### src/rtl/vga_sync_if.sv
// vga_sync_if: raster position and timing flags from vga_sync_gen to the renderer
//  hpos/vpos    current column/line
//  display_on   active-video flag
//  hsync/vsync  sync levels forwarded to the pins
//  line_start   first pixel of a line
//  frame_start  first pixel of a frame
interface vga_sync_if #(parameter int POS_W = 10);
   logic [POS_W-1:0] hpos;
   logic [POS_W-1:0] vpos;
   logic display_on;
   logic hsync;
   logic vsync;
   logic line_start;
   logic frame_start;
   modport master (output hpos, vpos, display_on, hsync, vsync, line_start, frame_start);
   modport slave (input hpos, vpos, display_on, hsync, vsync, line_start, frame_start);
endinterface

### src/rtl/vga_sync_gen.sv
// vga_sync_gen: free-running VGA raster timing generator on the pixel clock
//  clk    pixel clock
//  reset  asynchronous active-high reset, parks the raster on the last pixel of the frame
//  vga    master side of vga_sync_if: hpos, vpos, display_on, hsync, vsync, line_start, frame_start
module vga_sync_gen #(
   parameter int   H_DISPLAY   = 640,
   parameter int   H_FRONT     = 24,
   parameter int   H_SYNC      = 40,
   parameter int   H_BACK      = 128,
   parameter int   V_DISPLAY   = 480,
   parameter int   V_FRONT     = 9,
   parameter int   V_SYNC      = 3,
   parameter int   V_BACK      = 28,
   parameter logic SYNC_ACTIVE = 1'b0,
   parameter int   POS_W       = 10
) (
   input logic        clk,
   input logic        reset,
   vga_sync_if.master vga
);
   localparam logic [POS_W-1:0] H_LAST  = POS_W'(H_DISPLAY + H_FRONT + H_SYNC + H_BACK - 1);
   localparam logic [POS_W-1:0] V_LAST  = POS_W'(V_DISPLAY + V_FRONT + V_SYNC + V_BACK - 1);
   localparam logic [POS_W-1:0] H_ACT   = POS_W'(H_DISPLAY);
   localparam logic [POS_W-1:0] V_ACT   = POS_W'(V_DISPLAY);
   localparam logic [POS_W-1:0] HS_BEG  = POS_W'(H_DISPLAY + H_FRONT);
   localparam logic [POS_W-1:0] HS_LAST = POS_W'(H_DISPLAY + H_FRONT + H_SYNC - 1);
   localparam logic [POS_W-1:0] VS_BEG  = POS_W'(V_DISPLAY + V_FRONT);
   localparam logic [POS_W-1:0] VS_LAST = POS_W'(V_DISPLAY + V_FRONT + V_SYNC - 1);
   logic [POS_W-1:0] hpos, vpos, h_nxt, v_nxt;
   logic display_on, hsync, vsync, line_start, frame_start;
   always_comb begin
      h_nxt = (hpos == H_LAST) ? '0 : hpos + 1'b1;
      v_nxt = (hpos != H_LAST) ? vpos : (vpos == V_LAST) ? '0 : vpos + 1'b1;
   end
   // Flags are derived from the next position so they land in the same cycle as hpos/vpos.
   always_ff @(posedge clk or posedge reset)
      if (reset) begin
         hpos        <= H_LAST;
         vpos        <= V_LAST;
         display_on  <= 1'b0;
         hsync       <= ~SYNC_ACTIVE;
         vsync       <= ~SYNC_ACTIVE;
         line_start  <= 1'b0;
         frame_start <= 1'b0;
      end else begin
         hpos        <= h_nxt;
         vpos        <= v_nxt;
         display_on  <= (h_nxt < H_ACT) && (v_nxt < V_ACT);
         hsync       <= (h_nxt >= HS_BEG && h_nxt <= HS_LAST) ? SYNC_ACTIVE : ~SYNC_ACTIVE;
         vsync       <= (v_nxt >= VS_BEG && v_nxt <= VS_LAST) ? SYNC_ACTIVE : ~SYNC_ACTIVE;
         line_start  <= (h_nxt == '0);
         frame_start <= (h_nxt == '0) && (v_nxt == '0);
      end
   assign vga.hpos        = hpos;
   assign vga.vpos        = vpos;
   assign vga.display_on  = display_on;
   assign vga.hsync       = hsync;
   assign vga.vsync       = vsync;
   assign vga.line_start  = line_start;
   assign vga.frame_start = frame_start;
endmodule
### src/flat_wrapper.sv
// flat-port wrapper written by rule: the top's interface ports become plain ports
module vga_sync_gen_flat 
#(
   parameter int   H_DISPLAY   = 640,
   parameter int   H_FRONT     = 24,
   parameter int   H_SYNC      = 40,
   parameter int   H_BACK      = 128,
   parameter int   V_DISPLAY   = 480,
   parameter int   V_FRONT     = 9,
   parameter int   V_SYNC      = 3,
   parameter int   V_BACK      = 28,
   parameter logic SYNC_ACTIVE = 1'b0,
   parameter int   POS_W       = 10
)
  (clk, reset, vga_hpos, vga_vpos, vga_display_on, vga_hsync, vga_vsync, vga_line_start, vga_frame_start);
  vga_sync_if #(.POS_W(POS_W)) vga_i ();
  input logic clk;
  input logic reset;
  output wire logic [$bits(vga_i.hpos)-1:0] vga_hpos;
  output wire logic [$bits(vga_i.vpos)-1:0] vga_vpos;
  output wire logic [$bits(vga_i.display_on)-1:0] vga_display_on;
  output wire logic [$bits(vga_i.hsync)-1:0] vga_hsync;
  output wire logic [$bits(vga_i.vsync)-1:0] vga_vsync;
  output wire logic [$bits(vga_i.line_start)-1:0] vga_line_start;
  output wire logic [$bits(vga_i.frame_start)-1:0] vga_frame_start;
  assign vga_hpos = vga_i.hpos;
  assign vga_vpos = vga_i.vpos;
  assign vga_display_on = vga_i.display_on;
  assign vga_hsync = vga_i.hsync;
  assign vga_vsync = vga_i.vsync;
  assign vga_line_start = vga_i.line_start;
  assign vga_frame_start = vga_i.frame_start;
  vga_sync_gen #(.H_DISPLAY(H_DISPLAY), .H_FRONT(H_FRONT), .H_SYNC(H_SYNC), .H_BACK(H_BACK), .V_DISPLAY(V_DISPLAY), .V_FRONT(V_FRONT), .V_SYNC(V_SYNC), .V_BACK(V_BACK), .SYNC_ACTIVE(SYNC_ACTIVE), .POS_W(POS_W)) u_core (.clk(clk), .reset(reset), .vga(vga_i));
endmodule
### config.mk
export PLATFORM = ihp-sg13g2
export DESIGN_NAME = vga_sync_gen_flat
export DESIGN_NICKNAME = d
export VERILOG_FILES = /design/src/rtl/vga_sync_if.sv /design/src/rtl/vga_sync_gen.sv /design/src/flat_wrapper.sv
export SDC_FILE = /design/constraint.sdc
export NUM_CORES = 1
export LEC_CHECK = 0
export ABC_CLOCK_PERIOD_IN_PS = 1800
export BUFFER_PORTS_ARGS = -buffer_cell sg13g2_buf_1
export CORE_MARGIN = 20
export CORE_UTILIZATION = 54
export DETAILED_ROUTE_END_ITERATION = 12
export GPL_ROUTABILITY_DRIVEN = 0
export PLACE_DENSITY_LB_ADDON = 0.3
export SYNTH_ARGS = -nofsm -noshare
export SYNTH_HDL_FRONTEND = slang
export SYNTH_SLANG_ARGS = --single-unit
### constraint.sdc
create_clock -name clk -period 1.8 [get_ports clk]
set_clock_uncertainty 0.2 [all_clocks]
set_input_delay 0.18 -clock clk [delete_from_list [all_inputs] [get_ports clk]]
set_output_delay 0.18 -clock clk [all_outputs]
set_load 0.05 [all_outputs]
Yosys cells after proc, flatten, opt, wreduce, memory -nomap -nowiden
Cells that the tools add are included.
{"block": "totals", "word_cells": 29, "ff_bits": 25, "inputBits": 2, "output_inout_bits": 25}
{"block": "classes", "n_addsub": 2, "eq_ne": 3, "mux": 5, "n_reduce_logical": 6, "n_lt_le_gt_ge": 6}
{"cell": "$mux 10", "count": 3}
{"cell": "$add 10x1->10 const B", "count": 2}
{"cell": "$eq 10x10->1 const B", "count": 2}
{"cell": "$logic_not 10->1", "count": 2}
{"cell": "$ge 10x10->1 const B", "count": 1}
{"cell": "$ge 10x9->1 const B", "count": 1}
{"cell": "$le 10x10->1 const B", "count": 1}
{"cell": "$le 10x9->1 const B", "count": 1}
{"cell": "$lt 10x10->1 const B", "count": 1}
{"cell": "$lt 10x9->1 const B", "count": 1}
{"cell": "$ne 10x10->1 const B", "count": 1}
{"cell": "$logic_and 1x1->1", "count": 4}
{"cell": "$mux 1", "count": 2}

Depth between registers and ports, before layout
Gate-level depths: netlist (run 1).
{"block": "logic_depth", "depth_word": 6, "mapped_depth": 8}

Least setup slack after synthesis (run 1)
Ideal clock, no wire load.
{"block": "synth_path", "path_type": "register -> register", "start": "register u_core.hpos[7], in the netlist u_core.vga.hpos[7]", "end": "register u_core.vsync, in the netlist u_core.vga.vsync", "path_buffers": 1, "arrival_time_ns": 1.297, "stages_incl_launch_ff": 8, "required_time_ns": 1.462, "setup_ns": 0.138, "setup_slack_ns": 0.164, "cell_sequence": "dfrbpq_1 buf_8 nor4_2 nand3_1 nor2_2 xor2_1 nand4_1 nor4_2"}
{"block": "synth_via", "elab_chain_len": 5, "elab_cells_between_ends": 6, "classes_between": "2 x order compare; 1 x eq/ne; 2 x mux; 1 x reduce/logical"}
{"item": "start: declaration", "line_no": "vga_sync_gen.sv:29", "source": "logic [POS_W-1:0] hpos, vpos, h_nxt, v_nxt;"}
{"item": "start signal: assignment", "line_no": "vga_sync_gen.sv:46", "source": "hpos <= h_nxt;"}
{"item": "$ne 10x10->1 *", "line_no": "vga_sync_gen.sv:33", "source": "v_nxt = (hpos != H_LAST) ? vpos : (vpos == V_LAST) ? '0 : vpos + 1'b1;"}
{"item": "$mux 10 *", "line_no": "vga_sync_gen.sv:33"}
{"item": "net u_core.v_nxt[5]", "line_no": "vga_sync_gen.sv:29"}
{"item": "$ge 10x9->1 / $le 10x9->1 (equally long branches)", "line_no": "vga_sync_gen.sv:50", "source": "vsync <= (v_nxt >= VS_BEG && v_nxt <= VS_LAST) ? SYNC_ACTIVE : ~SYNC_ACTIVE;"}
{"item": "$logic_and 1x1->1 *", "line_no": "vga_sync_gen.sv:50"}
{"item": "$mux 1 *", "line_no": "vga_sync_gen.sv:50"}
{"item": "end signal: assignment", "line_no": "vga_sync_gen.sv:42", "source": "vsync <= ~SYNC_ACTIVE;"}
{"item": "end signal: assignment", "line_no": "vga_sync_gen.sv:50"}
{"item": "end: declaration", "line_no": "vga_sync_gen.sv:30", "source": "logic display_on, hsync, vsync, line_start, frame_start;"}
The timed path passes the listed nets; every way through them passes the cells marked *.

Worst setup path after layout (run 1)
{"block": "layout_path", "start": "register u_core.hpos[8], in the netlist u_core.vga.hpos[8]", "end": "register u_core.vsync, in the netlist u_core.vga.vsync"}
The elaborated chain is that of the path after synthesis.

==> impl_metrics.toml, run 1 <==
[worst_setup_path]
worstSetupEndpointType = "flip-flop"
r2r_start = "u_core.vga.hpos[8]"
worstPathCellList = "nor4_2, nand3_1, nor2_2, xor2_1, nand4_1, nor4_2"
worstRegToRegCells = 6
reg2reg_to = "u_core.vga.vsync"
r2r_slack_ps = 200
cp_top_family = "simple AND/OR/NAND/NOR gates"
path_class = "reg -> reg"
critPathMaxFanout = 7
crit_path_start_kind = "flip-flop"
cp.arrival_ps = 1470
crit_top_cell = "nor4_2"
required_ps = 1670
crit_cells = 6
cp_slowest_cell = "dfrbpq_1"
max_stage_delay_ps = 260
cp.buffers_inverters = 0

[sta]
min_period_over_period = 0.888
worst-slew-pin-transition_ps = 233
finalCriticalPeriod_ps = 1600
report.final.slew_viol_count = 0
setup_slack_ps = 201
final_hold_viol_count = 0
setup_tns_ps = 0
slew_headroom = 0.907
setup_viol = 0
fmax_mhz = 625
rsz0062_at_grt = "false"
fanout_violations = 0

[clocking]
clk_pin_slew_ps = 80
clk_latency_ps = 200
tritoncts = "built"
cts_setup_buffers = 0
hold_buffers = 0
cts_made_buffers = 5
cts_buffer_depth = 2
ctsResizeCount = 0
cts-htree-levels = 2
cts_root_buffer = "buf_2"
cts_sinks = 25

[layout]
antenna_cells = 0
drive_above_1_share = 0.0526
area_growth_pct = 12.2
nets = 172

[die]
dieArea_um2 = 10900
design.core.area_um2 = 3890
row_count = 16
taps = 0
ioPinCount = 27
start_util = 0.580
dieWidth_um = 105
fp.dieH_um = 105

[status]
status = "complete, no violations"

[placement]
dp_worst_setup_slack_ps = 228
portBuffers = 26
place.detailed.hpwl_mm = 3.03

[pwr]
ir_drop_v = 0.00241
power_frac_comb = 0.010
p_int_mw = 0.771
p_leak_nw = 94.7
seqPwrFrac = 0.791
powerDensity_nw_per_um2 = 354
p_sw_frac = 0.139
switchingPower_mw = 0.124
pwr-share-clk = 0.199

[grt]
grt_max_degree = 9
grt_antenna_before_repair = 0
grt_overflow = 0
grt_use_total = 0.0532
grt_pass1_wl_mm = 6.29
grt_pass1_vias = 1010

[yosys]
yosysTopAreaCell = "dfrbpq_1"
yosys_warnings = 1
netlist_area_um2 = 2260
syn_avg_cell_area_um2 = 17.3
synthCells = 130
synth_cell_types = 28
synthFlopType = "dfrbpq_1"
netlist.area_leader.share = 0.543
seq_area_frac_synth = 0.543
yosys-top-cells-area = "dfrbpq_1 (54%), xnor2_1 (6.4%), inv_1 (4.8%)"
syn_nets = 132
ys_seq_elements = 25

[route]
ant_nets = 0
drt_iter0_markers = 103
remaining_drc_errors = 0
wire_per_inst_um = 22.2
drt-total-wl_mm = 3.79
vias = 985
vias_per_cell = 5.76
drt_pre_antenna_iters = 4

[job]
cap_violations = 0

[hold_path]
hold_path.class = "in -> async"
## how the worst max path moves through the flow
stage	startpoint	endpoint	slack [ps]
6_report	u_core.vga.hpos[8]	u_core.vga.vsync	200
5_1_grt	u_core.vga.hpos[8]	u_core.vga.frame_start	60
4_1_cts	u_core.vga.hpos[8]	u_core.vga.frame_start	200
3_5_place_dp	u_core.vga.hpos[8]	u_core.vga.frame_start	230
3_3_place_gp	u_core.vga.hpos[8]	u_core.vga.vsync	240
2_1_floorplan	u_core.vga.hpos[7]	u_core.vga.vsync	160
## synth_stat cells, types with 2 or more instances
cell type,n
xnor2_1,10
nor3_1,5
a21oi_1,7
dfrbpq_1,25
nand2_1,7
nor2_1,10
or4_1,2
o21ai_1,7
nand3_1,6
nand4_1,4
nor4_1,3
xor2_1,4
inv_1,20
nor4_2,3
nand2b_1,4
## final cells by class
cell class	count	area, um2
sequential	25	1220
inverter	20	109
timing repair buffer	37	269
clock inverter	3	16.3
clock buffer	5	45.4
multi-input combinational	81	867
fill	200	1360
## worst register-to-register path, stage by stage, from the launching register on
cell and delay, ps:
dfrbpq_1 260, nor4_2 230, nand3_1 170, nor2_2 140, xor2_1 190, nand4_1 160
nor4_2 110
## stage by stage
step	total power, mW	area, um2	std cells	utilization	hold WS (ps)
6_report	0.895	2530	171	0.651	79.9
5_1_grt	0.919	2530	171	0.651	96.8
3_5_place_dp	0.732	2470	163	0.635	74.5
4_1_cts	0.901	2530	171	0.651	74.4
3_3_place_gp	0.732	2470	163	0.635	73.8
2_1_floorplan	0.728	2260	130	-	59.1
## sequential cells by signal, summed over array words and instances, names as in the netlist
| register | count |
|---|---|
| u_core.vga.hpos | 10 |
| u_core.vga.vpos | 10 |
| u_core.vga.vsync | 1 |
| u_core.vga.frame_start | 1 |
| u_core.vga.hsync | 1 |
| u_core.vga.line_start | 1 |
| u_core.vga.display_on | 1 |
## cell usage in the layout (no fill, tap or decap), types with 2 or more instances in the layout
master     n
nand3_1    6
nor4_1     3
buf_1     37
nor3_1     5
o21ai_1    7
nand2b_1   4
nor2_1    10
nand4_1    4
nand2_1    7
a21oi_1    7
inv_1     23
xnor2_1   10
or4_1      2
nor4_2     3
dfrbpq_1  25
buf_2      5
xor2_1     4
## cells by family after synthesis
logic type / after synthesis / synth area share
xor gates and xnor gates: 14 / 0.0901
buffers and inverters: 24 / 0.0724
AOI/OAI and AO/OA: 17 / 0.0732
DFF: 25 / 0.543
and+or+nand+nor: 50 / 0.221
## power groups by stage
stage	sequential, mW	combinational [mW]	clock (mW)
3_3_place_gp	0.723	0.00917	0
5_1_grt	0.705	0.0107	0.203
6_report	0.708	0.00923	0.178
4_1_cts	0.707	0.00948	0.185
2_1_floorplan	0.723	0.00521	0
3_5_place_dp	0.723	0.00954	0
## layer usage
metal / routed length [um] / GRT usage / share of wire / up-vias
Metal4: 103 / 0 / 0.027 / 0
Metal1: - / - / - / 531
Metal2: 2140 / 0.145 / 0.57 / 432
Metal3: 1540 / 0.0767 / 0.41 / 22
Metal5: 0 / 0 / 0 / -
No activity file was read; power rests on OpenSTA's default activity.
==> run 2, diff against run 1 <==
ABC_CLOCK_PERIOD_IN_PS = 1900   (was 1800)
CORE_UTILIZATION = 58   (was 54)
clock period = 1.9 ns   (was 1.8 ns; I/O delays follow)
==> run 2 against run 1 <==
Sequential share of layout area rose by 0.38 points. Final area fell by 0.79%. Via count rose by 5.3%. Count of clock-buffer cells in the layout did not move. Setup slack got worse by 84 ps. Final cell count fell by 1.8%. Non-clock buffer count fell by 3. Sequential cell count did not move. Wire length rose by 5.1%. Die area fell by 4.3%. Critical path type unchanged.
==> impl_metrics.toml, run 2 (synthesis gave the netlist of run 1 again) <==
[route]
drt_pre_antenna_iters = 4
drt-total-wl_mm = 3.99
vias = 1037
ant_nets = 0
wl_metal2_mm = 2.17
remaining_drc_errors = 0
metal4_length_um = 250
wire_per_inst_um = 23.7
vias_per_cell = 6.17
drt_iter0_markers = 84
wl_metal3_mm = 1.56

[hold_path]
hold_path.class = "reg -> reg"
holdPathEnd = "u_core.vga.hsync"
whs_path_depth = 1
min_from = "u_core.vga.hpos[5]"

[layout]
layout_common_cells = "buf_1 (33), dfrbpq_1 (25), inv_1 (23)"
final_area_um2 = 2510
reg.largest.list = "u_core.vga.hpos (10), u_core.vga.vpos (10)"
drive_above_1_share = 0.0595
nets = 169
antenna_cells = 0
area_growth_pct = 11.3
post-route-util = 0.715
n_fill_cell = 161
final_common_cell = "buf_1"

[sta]
setup_slack_ps = 117
min_period_over_period = 0.939
finalCriticalPeriod_ps = 1780
final_hold_viol_count = 0
setup_viol = 0
report.final.slew_viol_count = 0
rsz0062_at_grt = "false"
slew_headroom = 0.863
setup_tns_ps = 0
fanout_violations = 0
fmax_mhz = 561
worst-slew-pin-transition_ps = 344

[pwr]
p_leak_nw = 75.1
power_frac_comb = 0.010
p_sw_frac = 0.138
switchingPower_mw = 0.117
pwr-share-clk = 0.198
powerDensity_nw_per_um2 = 337
ir_drop_v = 0.00171
seqPwrFrac = 0.792
p_int_mw = 0.730

[worst_setup_path]
cp_top_family = "simple AND/OR/NAND/NOR gates"
critPathMaxFanout = 6
crit_path_start_kind = "flip-flop"
path_class = "reg -> reg"
r2r_start = "u_core.vga.hpos[0]"
required_ps = 1790
cp.buffers_inverters = 1
worstRegToRegCells = 7
crit_top_cell = "nor4_1"
reg2reg_to = "u_core.vga.frame_start"
worstPathCellList = "nor4_2, nand4_1, buf_1, nor4_1, a21o_1, nand2b_1, nor4_1"
cp.arrival_ps = 1670
max_stage_delay_ps = 340
cp_slowest_cell = "nor4_2"
r2r_slack_ps = 120
worstSetupEndpointType = "flip-flop"

[grt]
grt_max_degree = 9
grt.metal3_usage = 0.0732
grt_antenna_before_repair = 0
grt_use_total = 0.0539
grt_pass1_vias = 961
use_metal4 = 0.00320
top_usage_layer = "Metal2"
grt.metal2_usage = 0.150
grt_pass1_wl_mm = 6.20
grt_overflow = 0

[die]
start_util = 0.642
dieArea_um2 = 10500
dieWidth_um = 102
ioPinCount = 27
row_count = 15
fp.dieH_um = 102
taps = 0
design.core.area_um2 = 3510

[clocking]
cts_root_buffer = "buf_2"
cts-htree-levels = 2
clk_pin_slew_ps = 70
cts_setup_buffers = 0
ctsResizeCount = 0
cts_made_buffers = 5
cts_buffer_depth = 2
cts_sinks = 25
tritoncts = "built"
clk_latency_ps = 200

[placement]
dp_worst_setup_slack_ps = 144
placed_area_um2 = 2450
portBuffers = 26
place.detailed.hpwl_mm = 3.11

[job]
cap_violations = 0

[status]
status = "complete, no violations"
## run 2: routing by layer
layer	vias up	part of all wire
Metal5	-	0
Metal4	0	0.063
Metal3	44	0.39
Metal2	465	0.54
Metal1	528	-
## run 2: final cells by class
type                            instances  area, um2  area share
Clock buffer                            5       45.4      0.0181
Clock inverter                          3       16.3     0.00650
Inverter                               20        109      0.0434
Multi-Input combinational cell         81        867       0.345
Sequential cell                        25       1220       0.488
Timing Repair Buffer                   34        249      0.0990
## run 2: stage by stage
step,std cells,hold WS [ps],power (mW)
floorplan,130,59.1,0.690
global placement,160,74.9,0.693
detailed placement,160,79.7,0.693
CTS,168,100,0.849
global route,168,116,0.867
finish,168,96.9,0.847
## run 2: power by group through the flow
stage	Clock [mW]	Combinational [mW]	Sequential, mW
final	0.168	0.00843	0.671
after global routing	0.189	0.00939	0.669
after CTS	0.170	0.00873	0.671
after detailed placement	0	0.00875	0.685
after global placement	0	0.00849	0.685
after floorplan	0	0.00494	0.685
## run 2: worst max path at each step
stage,cells after the start,slack (ps),from,endpoint
global placement,6,240,u_core.vga.hpos[0],u_core.vga.frame_start
floorplan,7,260,u_core.vga.hpos[7],u_core.vga.vsync
finish,7,120,u_core.vga.hpos[0],u_core.vga.frame_start
detailed placement,7,140,u_core.vga.hpos[0],u_core.vga.frame_start
CTS,7,120,u_core.vga.hpos[0],u_core.vga.frame_start
global route,6,6,u_core.vga.hpos[0],u_core.vga.frame_start
## run 2: timing repair
action | CTS | global route
endpoints found under the hold margin | 0 | 0
setup endpoints to repair | 0 | 1
hold buffers | 0 | 0
==> run 3, diff against run 2 <==
REMOVE_ABC_BUFFERS = 1   (was default)
==> run 3 against run 2 <==
First-iteration DRC count down 1.2%. Largest power group unchanged. Die area is the same. Core utilization grew 0.21 points. Highest routed layer unchanged. Count of clock-buffer cells in the layout stayed put.
==> impl_metrics.toml, run 3 (synthesis gave the netlist of run 1 again) <==
[status]
status = "complete, no violations"

[layout]
final_common_cell = "buf_1"
post-route-util = 0.717
multiInputGateArea_um2 = 867
register_area_um2 = 1220
nets = 170
n_fill_cell = 167
layout_common_cells = "buf_1 (34), dfrbpq_1 (25), inv_1 (23)"
area_growth_pct = 11.7
antenna_cells = 0
reg.largest.list = "u_core.vga.hpos (10), u_core.vga.vpos (10)"
drive_above_1_share = 0.0592

[grt]
grt_overflow = 0
grt_use_total = 0.0528
grt_max_degree = 9
grt_pass1_wl_mm = 6.14
grt_pass1_vias = 990
grt_antenna_before_repair = 0

[pwr]
p_leak_nw = 72.8
power_frac_comb = 0.010
seqPwrFrac = 0.796
p_int_mw = 0.730
switchingPower_mw = 0.113
ir_drop_v = 0.00561
pwr-share-clk = 0.194
p_sw_frac = 0.134
powerDensity_nw_per_um2 = 335

[placement]
portBuffers = 26
place.detailed.hpwl_mm = 3.11

[worst_setup_path]
worstRegToRegCells = 6
cp_slowest_cell = "nor4_2"
critPathMaxFanout = 6
worstSetupEndpointType = "flip-flop"
reg2reg_to = "u_core.vga.frame_start"
required_ps = 1750
max_stage_delay_ps = 310
path_class = "reg -> reg"
worstPathCellList = "nor4_2, nand4_1, nor3_1, xnor2_1, nor2_1, nor4_1"
r2r_slack_ps = 180
cp_top_family = "simple AND/OR/NAND/NOR gates"
cp.buffers_inverters = 0
r2r_start = "u_core.vga.hpos[0]"
crit_path_start_kind = "flip-flop"
cp.arrival_ps = 1580

[sta]
report.final.slew_viol_count = 0
rsz0062_at_grt = "false"
setup_tns_ps = 0
min_period_over_period = 0.907
finalCriticalPeriod_ps = 1720
final_hold_viol_count = 0
worst-slew-pin-transition_ps = 304
slew_headroom = 0.879
setup_viol = 0
fmax_mhz = 580
fanout_violations = 0

[die]
design.core.area_um2 = 3510
dieWidth_um = 102
start_util = 0.642
fp.dieH_um = 102
row_count = 15
taps = 0
dieArea_um2 = 10500
ioPinCount = 27

[clocking]
clk_latency_ps = 200
hold_buffers = 0
cts_buffer_depth = 2
cts_sinks = 25
cts-htree-levels = 2
clk_pin_slew_ps = 70
tritoncts = "built"
cts_root_buffer = "buf_2"
cts_made_buffers = 5

[route]
drt-total-wl_mm = 3.78
vias_per_cell = 6.08
ant_nets = 0
vias = 1027
drt_iter0_markers = 83
wire_per_inst_um = 22.4
remaining_drc_errors = 0
drt_pre_antenna_iters = 4

[job]
cap_violations = 0

[hold_path]
hold_path.class = "in -> async"
==> run 3: worst register-to-register path, stage by stage (launching register included) <==
cell,delay [ps]
dfrbpq_1,240
nor4_2,310
nand4_1,230
nor3_1,200
xnor2_1,140
nor2_1,110
nor4_1,160
==> run 3: final cells by class <==
cell class / count / share of cell area
clock inverter: 3 / 0.00648
inverter: 20 / 0.0432
multi-input combinational: 81 / 0.344
sequential: 25 / 0.486
clock buffer: 5 / 0.0180
timing repair buffer: 35 / 0.102
==> run 3: metrics by stage <==
stage	setup slack [ps]	std cells	hold slack [ps]	cell area (um2)	power [mW]
finish	177	169	101	2520	0.843
global route	34.0	169	109	2520	0.866
CTS	160	168	101	2510	0.848
detailed placement	189	160	73.7	2450	0.693
global placement	241	160	77.3	2450	0.693
floorplan	180	126	59.1	2200	0.690
==> run 3: how the worst max path moves through the flow <==
| stage | from | endpoint | depth (start not counted) |
|---|---|---|---|
| 2_1_floorplan | u_core.vga.hpos[7] | u_core.vga.frame_start | 6 |
| 3_3_place_gp | u_core.vga.hpos[0] | u_core.vga.frame_start | 6 |
| 3_5_place_dp | u_core.vga.hpos[0] | u_core.vga.frame_start | 6 |
| 4_1_cts | u_core.vga.hpos[0] | u_core.vga.frame_start | 6 |
| 5_1_grt | u_core.vga.hpos[0] | u_core.vga.vsync | 6 |
| 6_report | u_core.vga.hpos[0] | u_core.vga.frame_start | 6 |
==> run 3: power groups by stage <==
| stage | clock network [mW] | logic, mW | registers [mW] |
|---|---|---|---|
| 2_1_floorplan | 0 | 0.00493 | 0.685 |
| 3_3_place_gp | 0 | 0.00820 | 0.685 |
| 3_5_place_dp | 0 | 0.00857 | 0.685 |
| 4_1_cts | 0.168 | 0.00854 | 0.671 |
| 5_1_grt | 0.188 | 0.00928 | 0.669 |
| 6_report | 0.164 | 0.00809 | 0.671 |
==> run 3: timing repair <==
item                                    4_1_cts  5_1_grt
endpoints found under the setup margin        0        1
resized for setup                             0        0
setup buffers                                 0        1
==> run 3: per-layer routing <==
layer / vias to the layer above / wire length (um) / track usage / part of all wire
Metal5: - / 0 / 0 / 0
Metal4: 0 / 123 / 0 / 0.033
Metal3: 29 / 1660 / 0.0776 / 0.44
Metal2: 469 / 1990 / 0.142 / 0.53
Metal1: 529 / - / - / -
